[config.mk]
export PLATFORM = asap7
export DESIGN_NAME = fan_pwm_meter
export DESIGN_NICKNAME = d
export VERILOG_FILES = /design/src/rtl/fan_pwm_meter.sv
export SDC_FILE = /design/constraint.sdc
export NUM_CORES = 1
export LEC_CHECK = 0
export ABC_AREA = 1
export BUFFER_PORTS_ARGS = -buffer_cell BUFx2_ASAP7_75t_R
export CAP_MARGIN = 20
export CELL_PAD_IN_SITES_DETAIL_PLACEMENT = 0
export CELL_PAD_IN_SITES_GLOBAL_PLACEMENT = 1
export CORE_MARGIN = 3
export CORE_UTILIZATION = 40
export CORNER = BC
export CTS_CLUSTER_SIZE = 20
export DETAILED_ROUTE_END_ITERATION = 6
export HOLD_SLACK_MARGIN = 2.0
export PLACE_DENSITY = 0.75
export SYNTH_ARGS = -nofsm -noshare
export SYNTH_HDL_FRONTEND = slang
export SYNTH_SLANG_ARGS = --single-unit
[constraint.sdc]
# times in ps, capacitances in fF
create_clock -name clk -period 310 [get_ports clk]
set_clock_uncertainty 5 [all_clocks]
set_input_delay 46.5 -clock clk [delete_from_list [all_inputs] [get_ports clk]]
set_output_delay 46.5 -clock clk [all_outputs]
set_load 0.5 [all_outputs]
[src/rtl/fan_pwm_meter.sv]
// fan_pwm_meter: measures period and high time of an incoming fan PWM line,
// converts the high time to an N-bit duty fraction with a sequential restoring
// divider and decodes the duty to the 8-level one-hot fan state.
// Optional build macro FAN_PWM_METER_AVG_EN: report the mean of the last four
// quotients instead of the raw quotient (one extra cycle of latency).
module fan_pwm_meter #(
    parameter int  SYS_FREQ = 125,
    parameter int  N        = 12,
    parameter int  MIN_FREQ = 50,
    localparam int TO       = (SYS_FREQ * 1000000) / MIN_FREQ,
    localparam int TW       = $clog2(TO + 1)
) (
    input  logic          clk,
    input  logic          reset_n,
    input  logic          pwm_in,
    output logic [N-1:0]  duty,
    output logic [TW-1:0] period,
    output logic [7:0]    level,
    output logic          valid,
    output logic          signal_lost,
    output logic          overrun
);

    localparam logic [TW-1:0] TO_V      = TW'(TO);
    localparam int            CW        = (N > 2) ? $clog2(N) : 1;
    localparam logic [CW-1:0] LAST_STEP = CW'(N - 1);
    localparam int            F         = (1 << N) / 16;

    typedef enum logic [1:0] {
        M_WAIT = 2'd0,
        M_HIGH = 2'd1,
        M_LOW  = 2'd2
    } m_state_t;

    // Duty-to-fan-state thresholds in units of F = 2^N/16.
    function automatic logic [7:0] decode_level(input logic [N-1:0] d);
        int dv;
        dv = int'(d);
        if (dv < 2 * F)       return 8'b0000_0001;
        else if (dv < 5 * F)  return 8'b0000_0010;
        else if (dv < 7 * F)  return 8'b0000_0100;
        else if (dv < 9 * F)  return 8'b0000_1000;
        else if (dv < 11 * F) return 8'b0001_0000;
        else if (dv < 13 * F) return 8'b0010_0000;
        else if (dv < 15 * F) return 8'b0100_0000;
        else                  return 8'b1000_0000;
    endfunction

    logic          sync1_q, sync2_q, prev_q;
    m_state_t      state_q, state_d;
    logic [TW-1:0] per_cnt_q, per_cnt_d;
    logic [TW-1:0] hi_cnt_q, hi_cnt_d;

    logic          div_busy_q, div_busy_d;
    logic          div_done_q, div_done_d;
    logic [CW-1:0] div_cnt_q, div_cnt_d;
    logic [TW-1:0] div_rem_q, div_rem_d;
    logic [TW-1:0] div_den_q, div_den_d;
    logic [N-2:0]  div_quo_q, div_quo_d;

    logic [N-1:0]  duty_q, duty_d;
    logic [TW-1:0] period_q, period_d;
    logic [7:0]    level_q, level_d;
    logic          valid_q, valid_d;
    logic          lost_q, lost_d;

    logic          rise, fall, capture, timeout, div_active, accept;
    logic [TW-1:0] rem_shl, rem_step;
    logic          step_ge, div_last;
    logic [N-1:0]  quo_step;
    logic [N-1:0]  forced_duty;
    logic          res_load;
    logic [N-1:0]  res_duty;

    // Two-flop synchronizer plus a delayed copy for edge detection.
    always_ff @(posedge clk) begin
        if (!reset_n) begin
            sync1_q <= 1'b0;
            sync2_q <= 1'b0;
            prev_q  <= 1'b0;
        end else begin
            sync1_q <= pwm_in;
            sync2_q <= sync1_q;
            prev_q  <= sync2_q;
        end
    end

    assign rise        = sync2_q & ~prev_q;
    assign fall        = ~sync2_q & prev_q;
    assign capture     = (state_q == M_LOW) && rise;
    // A capture in the same cycle suppresses the timeout.
    assign timeout     = (per_cnt_q == (TO_V - TW'(1))) && !rise;
    // The divider is considered occupied until its result cycle has passed.
    assign div_active  = div_busy_q | div_done_q;
    assign accept      = capture & ~div_active;
    assign overrun     = capture & div_active;
    assign forced_duty = {N{sync2_q}};

    // One restoring-division step: the dividend's low bits are all zero, so only zeros shift in.
    assign rem_shl  = {div_rem_q[TW-2:0], 1'b0};
    assign step_ge  = div_rem_q[TW-1] | (rem_shl >= div_den_q);
    assign rem_step = step_ge ? (rem_shl - div_den_q) : rem_shl;
    assign quo_step = {div_quo_q, step_ge};
    assign div_last = div_busy_q && (div_cnt_q == LAST_STEP);

    // Measurement FSM and the saturating period/high counters.
    always_comb begin
        state_d   = state_q;
        per_cnt_d = per_cnt_q;
        hi_cnt_d  = hi_cnt_q;
        if (rise) begin
            per_cnt_d = TW'(1);
        end else if (per_cnt_q != TO_V) begin
            per_cnt_d = per_cnt_q + TW'(1);
        end
        case (state_q)
            M_WAIT: begin
                if (rise) begin
                    state_d  = M_HIGH;
                    hi_cnt_d = TW'(1);
                end
            end
            M_HIGH: begin
                if (fall) begin
                    state_d = M_LOW;
                end else if (hi_cnt_q != TO_V) begin
                    hi_cnt_d = hi_cnt_q + TW'(1);
                end
            end
            M_LOW: begin
                if (rise) begin
                    state_d  = M_HIGH;
                    hi_cnt_d = TW'(1);
                end
            end
            default: state_d = M_WAIT;
        endcase
        if (timeout) begin
            state_d = M_WAIT;
        end
    end

    // Divider control: load on an accepted capture, N steps, abort on timeout.
    always_comb begin
        div_busy_d = div_busy_q;
        div_done_d = 1'b0;
        div_cnt_d  = div_cnt_q;
        div_rem_d  = div_rem_q;
        div_den_d  = div_den_q;
        div_quo_d  = div_quo_q;
        if (div_busy_q) begin
            div_cnt_d = div_cnt_q + CW'(1);
            div_rem_d = rem_step;
            div_quo_d = quo_step[N-2:0];
            if (div_last) begin
                div_busy_d = 1'b0;
                div_done_d = 1'b1;
            end
        end
        if (accept) begin
            div_busy_d = 1'b1;
            div_cnt_d  = '0;
            div_rem_d  = hi_cnt_q;
            div_den_d  = per_cnt_q;
            div_quo_d  = '0;
        end
        if (timeout) begin
            div_busy_d = 1'b0;
            div_done_d = 1'b0;
        end
    end

`ifdef FAN_PWM_METER_AVG_EN
    logic [N-1:0] win_q [4];
    logic [N-1:0] win_d [4];
    logic         fill_q, fill_d;
    logic [N+1:0] avg_sum;

    // Averaging window: first quotient after reset/loss fills all slots.
    always_comb begin
        win_d  = win_q;
        fill_d = fill_q;
        if (div_last) begin
            if (fill_q) begin
                for (int i = 0; i < 4; i++) win_d[i] = quo_step;
                fill_d = 1'b0;
            end else begin
                for (int i = 3; i > 0; i--) win_d[i] = win_q[i-1];
                win_d[0] = quo_step;
            end
        end
        if (timeout) begin
            for (int i = 0; i < 4; i++) win_d[i] = forced_duty;
            fill_d = 1'b1;
        end
    end

    // Window storage.
    always_ff @(posedge clk) begin
        if (!reset_n) begin
            for (int i = 0; i < 4; i++) win_q[i] <= '0;
            fill_q <= 1'b1;
        end else begin
            win_q  <= win_d;
            fill_q <= fill_d;
        end
    end

    assign avg_sum  = {2'b00, win_q[0]} + {2'b00, win_q[1]} + {2'b00, win_q[2]} + {2'b00, win_q[3]};
    assign res_load = div_done_q;
    assign res_duty = N'(avg_sum >> 2);
`else
    assign res_load = div_last;
    assign res_duty = quo_step;
`endif

    // Output registers: a finished measurement updates them; a timeout overrides.
    always_comb begin
        duty_d   = duty_q;
        period_d = period_q;
        level_d  = level_q;
        valid_d  = 1'b0;
        lost_d   = lost_q;
        if (res_load) begin
            duty_d   = res_duty;
            level_d  = decode_level(res_duty);
            period_d = div_den_q;
            valid_d  = 1'b1;
            lost_d   = 1'b0;
        end
        if (timeout) begin
            duty_d   = forced_duty;
            level_d  = decode_level(forced_duty);
            period_d = TO_V;
            valid_d  = 1'b1;
            lost_d   = 1'b1;
        end
    end

    // State, divider and output registers.
    always_ff @(posedge clk) begin
        if (!reset_n) begin
            state_q    <= M_WAIT;
            per_cnt_q  <= '0;
            hi_cnt_q   <= '0;
            div_busy_q <= 1'b0;
            div_done_q <= 1'b0;
            div_cnt_q  <= '0;
            div_rem_q  <= '0;
            div_den_q  <= '0;
            div_quo_q  <= '0;
            duty_q     <= '0;
            period_q   <= '0;
            level_q    <= 8'b0000_0001;
            valid_q    <= 1'b0;
            lost_q     <= 1'b1;
        end else begin
            state_q    <= state_d;
            per_cnt_q  <= per_cnt_d;
            hi_cnt_q   <= hi_cnt_d;
            div_busy_q <= div_busy_d;
            div_done_q <= div_done_d;
            div_cnt_q  <= div_cnt_d;
            div_rem_q  <= div_rem_d;
            div_den_q  <= div_den_d;
            div_quo_q  <= div_quo_d;
            duty_q     <= duty_d;
            period_q   <= period_d;
            level_q    <= level_d;
            valid_q    <= valid_d;
            lost_q     <= lost_d;
        end
    end

    assign duty        = duty_q;
    assign period      = period_q;
    assign level       = level_q;
    assign valid       = valid_q;
    assign signal_lost = lost_q;

endmodule

==> results of run 1 <==
synthesized netlist by cell type:
cell type	number
XNOR2x2	8
AND4x1	8
AND3x1	72
XOR2x2	28
NOR3x1	2
INVx1	179
XOR2x1	1
AND5x1	3
BUFx2	32
NAND2x2	6
AOI22x1	2
AOI221x1	9
OA21x2	70
NAND3x1	10
AO21x1	72
DFFHQNx1	154
OA22x2	7
AO32x1	1
BUFx3	9
OR4x1	6
BUFx4f	3
NOR2x1	109
NOR2x2	8
FAx1	1
INVx2	8
OA211x2	6
AOI21x1	91
AND2x2	66
AOI211x1	5
MAJx2	1
AND3x2	2
INVx3	1
BUFx10	1
BUFx6f	9
OR3x1	2
OR2x2	5
NAND2x1	74
OAI22x1	2
OAI21x1	59
per-layer routing:
layer	wire, um	global-route usage (%)
M2	1270	14.0
M3	1370	11.6
M4	177	1.38
M7	0	0
M5	37	0.958
M6	0	0
state kept, by name, indices dropped and copies added, names as in the netlist, 2 cells and up:
signal,count
per_cnt_q,22
state_q,2
div_rem_q,22
period,22
div_quo_q,11
level,8
div_cnt_q,4
div_den_q,22
duty,12
hi_cnt_q,22
stage by stage:
step	total power, uW	util, %	area (um^2)	worst slack [ps]
after floorplan	824	-	135	76.5
after global placement	831	42.0	139	29.2
after detailed placement	830	42.0	139	24.4
after CTS	1750	44.2	147	27.7
after global routing	1770	44.2	147	8.94
final	1740	44.2	147	21.4
placed cells by master (no fill, tap or decap), types with 5 or more instances in the layout:
| master | n |
|---|---|
| INVx1 | 178 |
| DFFHQNx1 | 154 |
| NOR2x1 | 109 |
| AOI21x1 | 91 |
| NAND2x1 | 74 |
| AO21x1 | 72 |
| AND3x1 | 72 |
| OA21x2 | 70 |
| AND2x2 | 66 |
| OAI21x1 | 59 |
| BUFx2 | 50 |
| XOR2x2 | 28 |
| BUFx3 | 18 |
| BUFx10 | 16 |
| NAND3x1 | 10 |
| INVx2 | 9 |
| AOI221x1 | 9 |
| XNOR2x2 | 8 |
| NOR2x2 | 8 |
| AND4x1 | 8 |
| OA22x2 | 7 |
| NAND2x2 | 6 |
| OR4x1 | 6 |
| OA211x2 | 6 |
| OR2x2 | 5 |
| AOI211x1 | 5 |
| BUFx24 | 5 |
worst paths after layout:
check                                   from      endpoint  slack (ps)
worst max-delay path            per_cnt_q[1]       duty[0]          21
worst min-delay path                 reset_n  hi_cnt_q[15]           7
worst max register to register  per_cnt_q[1]       duty[0]          21
worst min register to register       sync1_q       sync2_q          29
tightest hold or removal path, stage by stage:
cell and delay [ps]:
BUFx2 13, INVx2 16, AOI211x1 10
power by group through the flow:
stage,clock network (uW),logic (uW),registers [uW]
final,934,51.5,755
after global routing,963,54.1,754
after CTS,943,51.7,755
after detailed placement,0,51.0,779
after global placement,0,51.3,779
after floorplan,0,45.2,779
area by class of cell:
cell class                 instances  share of cell area, %
sequential                       154                   30.6
clock buffer                      27                   4.39
tap                              134                   2.66
multi-input combinational        736                   52.4
timing repair buffer              69                   3.70
inverter                         188                   5.71
clock inverter                     5                  0.516
cell families after synthesis:
logic type / after synthesis / share of synthesized area, %
flops: 154 / 33.2
buf+inv: 242 / 9.87
compound gates: 324 / 26.7
xor+xnor: 37 / 4.40
fa+ha+maj: 2 / 0.248
simple gates: 373 / 25.6
==> impl_metrics.tcl, run 1 <==
set metrics [dict create \
    synth_cell_types 39 \
    ant_nets 0 \
    yosys.area.top_type "DFFHQNx1" \
    path_class "register to register" \
    insertion_delay_ps 65 \
    die_w_um 24.4 \
    cts_resized 0 \
    die-area_um2 595 \
    stdcell_count 1313 \
    synth_area_um2 135 \
    cp_num_buf_inv 1 \
    dp_cells 1279 \
    root_buffer "BUFx4" \
    slowest_delay_ps 47 \
    crit_required_ps 364 \
    ioPinCount 48 \
    ctsLongestPathBuffers 2 \
    crit_top_cell "NAND2x2" \
    synth.net_count 1136 \
    p_clk_share_pct 53.7 \
    drt_first_pass_iters 4 \
    finalHoldViolCount 0 \
    relSlewSlack_pct 67.2 \
    multiInputGateArea_um2 77.0 \
    hold_buffers 2 \
    grt_pass1_vias 8196 \
    leakagePower_uw 0.102 \
    min_path_cells 3 \
    critPathLaunchType "register" \
    yosysTopAreaCellShare_pct 33.2 \
    worstPathCellList "NOR2x1, AND3x2, NAND2x2, INVx1, AND4x1, NAND2x2, NAND2x2, NAND2x1, NAND2x1, OAI22x1" \
    rows 67 \
    fillCellCount 1706 \
    status "finished clean" \
    syn_to_final_growth_pct 8.56 \
    gp_congestion 0.577 \
    antennaDiodeCount 0 \
    hp-class "input port to register" \
    drc 0 \
    grt_pass1_wl_mm 4.39 \
    holdWs_ps 6.55 \
    critPathCaptureType "register" \
    synth_area_leaders "DFFHQNx1 (33%), AOI21x1 (7.8%), NOR2x1 (7.0%)" \
    rr_worst_depth 10 \
    htreeDepth 4 \
    p_comb_share_pct 3.0 \
    numPortBuffers 47 \
    min_period_over_period_pct 93.1 \
    slowest_stage "DFFHQNx1" \
    worstPathMaxFanout 21 \
    cap_viol_max_count 0 \
    crit_family "simple AND/OR/NAND/NOR gates" \
    seqCellArea_um2 44.9 \
    cp_data_arrival_time_ps 343 \
    grt_max_degree 47 \
    fmax_mhz 3470 \
    p_int_uw 1380 \
    hpwl_mm 2.26 \
    post-cts-setup-buffer-count 0 \
    drtIter0Drc 139 \
    max-vdd-ir-drop_mv 5.02 \
    p_sw_uw 364 \
    start_util_pct 40.7 \
    avgSynthCellArea_um2 0.119 \
    fin_crit_ps 289 \
    seq_power_share_pct 43.4 \
    die_h_um 24.4 \
    cellPowerDensity_mw_per_mm2 11900 \
    yosysSeqAreaShare_pct 33.2 \
    routed_wl_mm 2.86 \
    swShare_pct 20.9 \
    yosysWarnings 1 \
    wire_per_inst_um 2.18 \
    drive_above_1_share_pct 27.0 \
    ys_ff_latch 154 \
    cts_tree "built" \
    viasPerCell 6.88 \
    final-max-slew-violation-count 0 \
    core_area_um2 332 \
    path_clk_slew_ps 14 \
    nNetsFinal 1170 \
    tightest_slew_ps 105 \
    rsz0062_at_grt "no" \
    cts.sinks 154 \
    setup_viol 0 \
    grt-ovfl-total 0 \
    crit_cells 10 \
    cts_buffers 17 \
    syn_inst 1132 \
    vias 9032 \
    grt_use_total_pct 5.80 \
    setup-tns-final_ps 0 \
]
(Power assumes the default switching activity.)
==> inputs of run 2 (changes only) <==
--- a/config.mk
+++ b/config.mk
@@ -17,6 +17,7 @@
 export DETAILED_ROUTE_END_ITERATION = 6
 export HOLD_SLACK_MARGIN = 2.0
 export PLACE_DENSITY = 0.75
+export REMOVE_ABC_BUFFERS = 1
 export SYNTH_ARGS = -nofsm -noshare
 export SYNTH_HDL_FRONTEND = slang
 export SYNTH_SLANG_ARGS = --single-unit
==> impl_metrics.tcl, run 2 (synthesis results as in run 1) <==
set metrics [dict create \
    root_buffer "BUFx4" \
    worstHoldStart "reset_n" \
    tightest_slew_ps 103 \
    cts.sinks 154 \
    die-area_um2 595 \
    final-max-slew-violation-count 0 \
    rows 67 \
    hpwl_mm 2.36 \
    grt_use_total_pct 6.17 \
    drive_above_1_share_pct 27.3 \
    status "finished clean" \
    gp_congestion 0.577 \
    drt_first_pass_iters 4 \
    worstPathCellList "NOR2x1, AND3x2, NAND2x2, INVx1, AND4x1, NAND2x2, BUFx6f, AND2x2, NAND2x1, INVx1" \
    hp-class "input port to register" \
    nNetsFinal 1176 \
    crit_cells 10 \
    cellPowerDensity_mw_per_mm2 11200 \
    path_class "register to register" \
    insertion_delay_ps 66 \
    wire_per_inst_um 2.29 \
    crit_family "simple AND/OR/NAND/NOR gates" \
    endpoint "div_done_q" \
    r2r-end "div_done_q" \
    rsz0062_at_grt "no" \
    fmax_mhz 3750 \
    critPathLaunchType "register" \
    relSlewSlack_pct 67.9 \
    routed_wl_mm 3.01 \
    seqCellArea_um2 44.9 \
    numPortBuffers 47 \
    setup_viol 0 \
    rr_worst_depth 10 \
    start_util_pct 40.7 \
    min_period_over_period_pct 86.1 \
    post-cts-setup-buffer-count 0 \
    holdWs_ps 9.95 \
    cp_data_arrival_time_ps 323 \
    critPathCaptureType "register" \
    die_w_um 24.4 \
    layout_commonest_cell "INVx1" \
    ff2ff_setup_slack_ps 43 \
    finalHoldViolCount 0 \
    htreeDepth 4 \
    path_clk_slew_ps 15 \
    core_area_um2 332 \
    mostFrequentLayoutCells "INVx1 (178), DFFHQNx1 (154), NOR2x1 (109)" \
    drtIter0Drc 151 \
    die_h_um 24.4 \
    multiInputGateArea_um2 77.0 \
    grt_max_degree 34 \
    max-vdd-ir-drop_mv 4.08 \
    grt_pass1_vias 8524 \
    drc 0 \
    vias 9264 \
    ant_nets 0 \
    syn_to_final_growth_pct 8.61 \
    power_uw 1650 \
    cp_num_buf_inv 3 \
    cts_tree "built" \
    grt_pass1_wl_mm 4.66 \
    ioPinCount 48 \
    fillCellCount 1719 \
    cp-startpoint "per_cnt_q[0]" \
    crit_required_ps 366 \
    cts_resized 0 \
    worstPathMaxFanout 33 \
    ctsLongestPathBuffers 2 \
    utilization_pct 44.2 \
    cts_buffers 17 \
    grt-ovfl-total 0 \
    slowest_delay_ps 47 \
    leakagePower_uw 0.101 \
    cap_viol_max_count 0 \
    antennaDiodeCount 0 \
    viasPerCell 7.02 \
    r2r_start "per_cnt_q[0]" \
    slowest_stage "DFFHQNx1" \
    fin_crit_ps 267 \
]
run 2: cell types whose count changed in the layout (fill, tap and decap cells not counted):
| cell | change |
|---|---|
| INVx6 | -1 |
| BUFx12 | -2 |
| BUFx3 | +5 |
| CKINVDCx5p33 | +1 |
| BUFx24 | -2 |
| CKINVDCx6p67 | +1 |
| INVx5 | +2 |
| INVx8 | +1 |
| BUFx2 | +1 |
run 2: repair_timing:
action / in CTS / in global routing
endpoints found under the setup margin: 0 / 0
hold endpoints to repair: 4 / 0
hold buffers: 3 / 0
run 2: how the worst min path moves through the flow:
stage | endpoint | slack [ps] | cells past startpoint
2_1_floorplan | sync2_q | 28 | 1
3_3_place_gp | sync2_q | 29 | 1
3_5_place_dp | sync2_q | 29 | 1
4_1_cts | period[14] | 6 | 3
5_1_grt | period[14] | 7 | 3
6_report | period[14] | 10 | 3
run 2: metal layers:
| metal | track usage (%) | wire [um] | vias to the layer above |
|---|---|---|---|
| M4 | 1.62 | 188 | 53 |
| M5 | 1.43 | 81 | 0 |
| M7 | 0 | 0 | - |
| M6 | 0 | 0 | 0 |
| M1 | - | - | 3733 |
| M3 | 12.2 | 1440 | 359 |
| M2 | 14.6 | 1300 | 5119 |
run 2: per-stage QoR:
step / setup slack (ps) / cells / TNS (ps) / instance area, um^2
2_1_floorplan: -66.4 / 1078 / -2885 / 130
3_3_place_gp: 40.8 / 1284 / 0 / 140
3_5_place_dp: 39.2 / 1284 / 0 / 140
4_1_cts: 44.2 / 1319 / 0 / 147
5_1_grt: 31.6 / 1319 / 0 / 147
6_report: 43.1 / 1319 / 0 / 147
run 2: final cells by class:
type | count | area share, %
clock inverters | 9 | 1.13
flip-flops and latches | 154 | 30.6
repair buffers | 75 | 4.05
inverters | 188 | 5.71
clock buffers | 23 | 3.47
well taps | 134 | 2.66
multi-input cells | 736 | 52.4
run 2: worst register-to-register path: cells and delay by family, from the launching register on:
| kind | cells | stage delay [ps] |
|---|---|---|
| buf+inv | 3 | 43 |
| flops | 1 | 47 |
| simple gates | 7 | 167 |
run 2: report_power, final:
part	switching, uW	internal (uW)	total, uW
combinational	35.8	16.2	52.1
sequential	2.81	751	754
clock	352	493	845
==> inputs of run 3 (changes only) <==
--- a/config.mk
+++ b/config.mk
@@ -5,7 +5,6 @@
 export SDC_FILE = /design/constraint.sdc
 export NUM_CORES = 1
 export LEC_CHECK = 0
-export ABC_AREA = 1
 export BUFFER_PORTS_ARGS = -buffer_cell BUFx2_ASAP7_75t_R
 export CAP_MARGIN = 20
 export CELL_PAD_IN_SITES_DETAIL_PLACEMENT = 0
@@ -16,7 +15,7 @@
 export CTS_CLUSTER_SIZE = 20
 export DETAILED_ROUTE_END_ITERATION = 6
 export HOLD_SLACK_MARGIN = 2.0
-export PLACE_DENSITY = 0.75
+export PLACE_DENSITY = 0.74
 export REMOVE_ABC_BUFFERS = 1
 export SYNTH_ARGS = -nofsm -noshare
 export SYNTH_HDL_FRONTEND = slang
==> impl_metrics.tcl, run 3 <==
set metrics [dict create \
    status "finished clean" \
    grt_pass1_wl_mm 4.40 \
    synth_cell_types 41 \
    ioPinCount 48 \
    layout_commonest_cell "DFFHQNx1" \
    gp_congestion 0.551 \
    fillCellCount 1578 \
    drtIter0Drc 239 \
    htreeDepth 4 \
    grt_max_degree 32 \
    synth_compound_area_share_pct 22.4 \
    path_class "register to register" \
    final-max-slew-violation-count 0 \
    synth_comb_area_leader "simple AND/OR/NAND/NOR gates" \
    multiInputGateArea_um2 72.5 \
    yosysWarnings 1 \
    yosysMostFrequentCell "DFFHQNx1" \
    synthFlopType "DFFHQNx1" \
    setup_viol 0 \
    grt_use_total_pct 5.96 \
    ff2ff_setup_slack_ps 10 \
    start_util_pct 40.9 \
    ctsLongestPathBuffers 2 \
    nNetsFinal 1116 \
    critPathCaptureType "register" \
    leakagePower_uw 0.110 \
    mostFrequentLayoutCells "DFFHQNx1 (154), INVx1 (134), NAND2x1 (93)" \
    ant_nets 0 \
    routed_wl_mm 2.84 \
    synth_simple_gate_area_share_pct 26.6 \
    hpwl_mm 2.18 \
    slowest_stage "DFFHQNx1" \
    holdWs_ps 12.4 \
    avgSynthCellArea_um2 0.124 \
    utilization_pct 46.0 \
    synthArstFlopShare_pct 0 \
    synth_area_leaders "DFFHQNx1 (35%), OA211x2 (8.3%), NAND2x1 (6.4%)" \
    wire_per_inst_um 2.26 \
    drc 0 \
    max-vdd-ir-drop_mv 4.89 \
    worstPathMaxFanout 12 \
    worstPathCellList "INVx1, FAx1, INVx1, MAJx2, MAJx2, AO22x1, AO221x1, AND4x1, BUFx3, NOR2x1, BUFx3, AO22x1, AO211x2" \
    grt-ovfl-total 0 \
    insertion_delay_ps 63 \
    tightest_slew_ps 91.9 \
    cellPowerDensity_mw_per_mm2 11500 \
    slowest_delay_ps 39 \
    cts.sinks 154 \
    ys_ff_latch 154 \
    finalHoldViolCount 0 \
    die_w_um 23.9 \
    cts_buffers 17 \
    synth_area_um2 128 \
    grt_pass1_vias 8370 \
    syn_to_final_growth_pct 12.5 \
    yosysSeqAreaShare_pct 35.1 \
    power_uw 1660 \
    antennaDiodeCount 0 \
    die_h_um 23.9 \
    fmax_mhz 3340 \
    crit_required_ps 359 \
    cts_tree "built" \
    critPathLaunchType "register" \
    root_buffer "BUFx4" \
    rows 65 \
    drive_above_1_share_pct 38.7 \
    drt_first_pass_iters 4 \
    fin_crit_ps 300 \
    hp-class "input port to register" \
    yosys.area.top_type "DFFHQNx1" \
    cp_data_arrival_time_ps 348 \
    core_area_um2 313 \
    syn_inst 1033 \
    viasPerCell 7.46 \
    yosys.area_share.adder_pct 1.08 \
    yosysTopAreaCellShare_pct 35.1 \
    rsz0062_at_grt "no" \
    synth_xor_area_share_pct 6.66 \
    numPortBuffers 47 \
    vias 9357 \
    setup-tns-final_ps 0 \
    path_clk_slew_ps 13 \
    cap_viol_max_count 0 \
    relSlewSlack_pct 71.3 \
    seqCellArea_um2 44.9 \
    crit_family "compound AO/OA/AOI/OAI gates" \
    cp_num_buf_inv 4 \
    min_period_over_period_pct 96.6 \
    die-area_um2 570 \
    synth_common_cells "DFFHQNx1 (154), INVx1 (134), NAND2x1 (93)" \
]
## run 3: cell families (layout without fill, tap and decap cells)
family          Yosys count  after routing
compound gates          251            251
xor+xnor                 53             53
fa+ha+maj                10             10
buf+inv                 196            287
flops                   154            154
simple gates            369            369
## run 3: stage by stage
step / setup slack (ps) / cells / instance area [um^2]
floorplan: -73.2 / 971 / 123
global placement: 9.14 / 1220 / 137
global route: 1.83 / 1254 / 144
detailed placement: 4.52 / 1220 / 137
finish: 10.5 / 1254 / 144
CTS: 6.90 / 1253 / 144
## run 3: final cells by class
type | instances | share of cell area [%]
Clock inverter | 4 | 0.406
Clock buffer | 27 | 4.07
Tap cell | 130 | 2.64
Sequential cell | 154 | 31.2
Inverter | 134 | 4.08
Timing Repair Buffer | 122 | 7.13
Multi-Input combinational cell | 683 | 50.5
## run 3: metal layers
layer | up-vias | track usage (%) | wire length (um)
M6 | 0 | 0 | 0
M7 | - | 0 | 0
M5 | 0 | 1.10 | 47
M2 | 5204 | 14.3 | 1230
M4 | 47 | 1.59 | 204
M3 | 380 | 11.7 | 1360
M1 | 3726 | - | -
## run 3: repair_timing
action | 4_1_cts | 5_1_grt
endpoints found under the hold margin | 1 | 0
gates resized for setup | 0 | 0
hold buffers | 2 | 0
endpoints found under the setup margin | 0 | 1
setup buffers | 0 | 1
## run 3: power breakdown
group          internal, uW  leakage [uW]  switching [uW]
Combinational          18.6        0.0786            30.0
Clock                   537       0.00590             314
Sequential              753        0.0253            2.12
Total                  1310         0.110             346
## run 3: final timing paths
path,endpoint,cells after the start,start
setup / recovery,div_rem_q[21],13,div_rem_q[0]
hold / removal,div_cnt_q[3],2,reset_n
setup reg to reg,div_rem_q[21],13,div_rem_q[0]
hold reg to reg,sync2_q,1,sync1_q
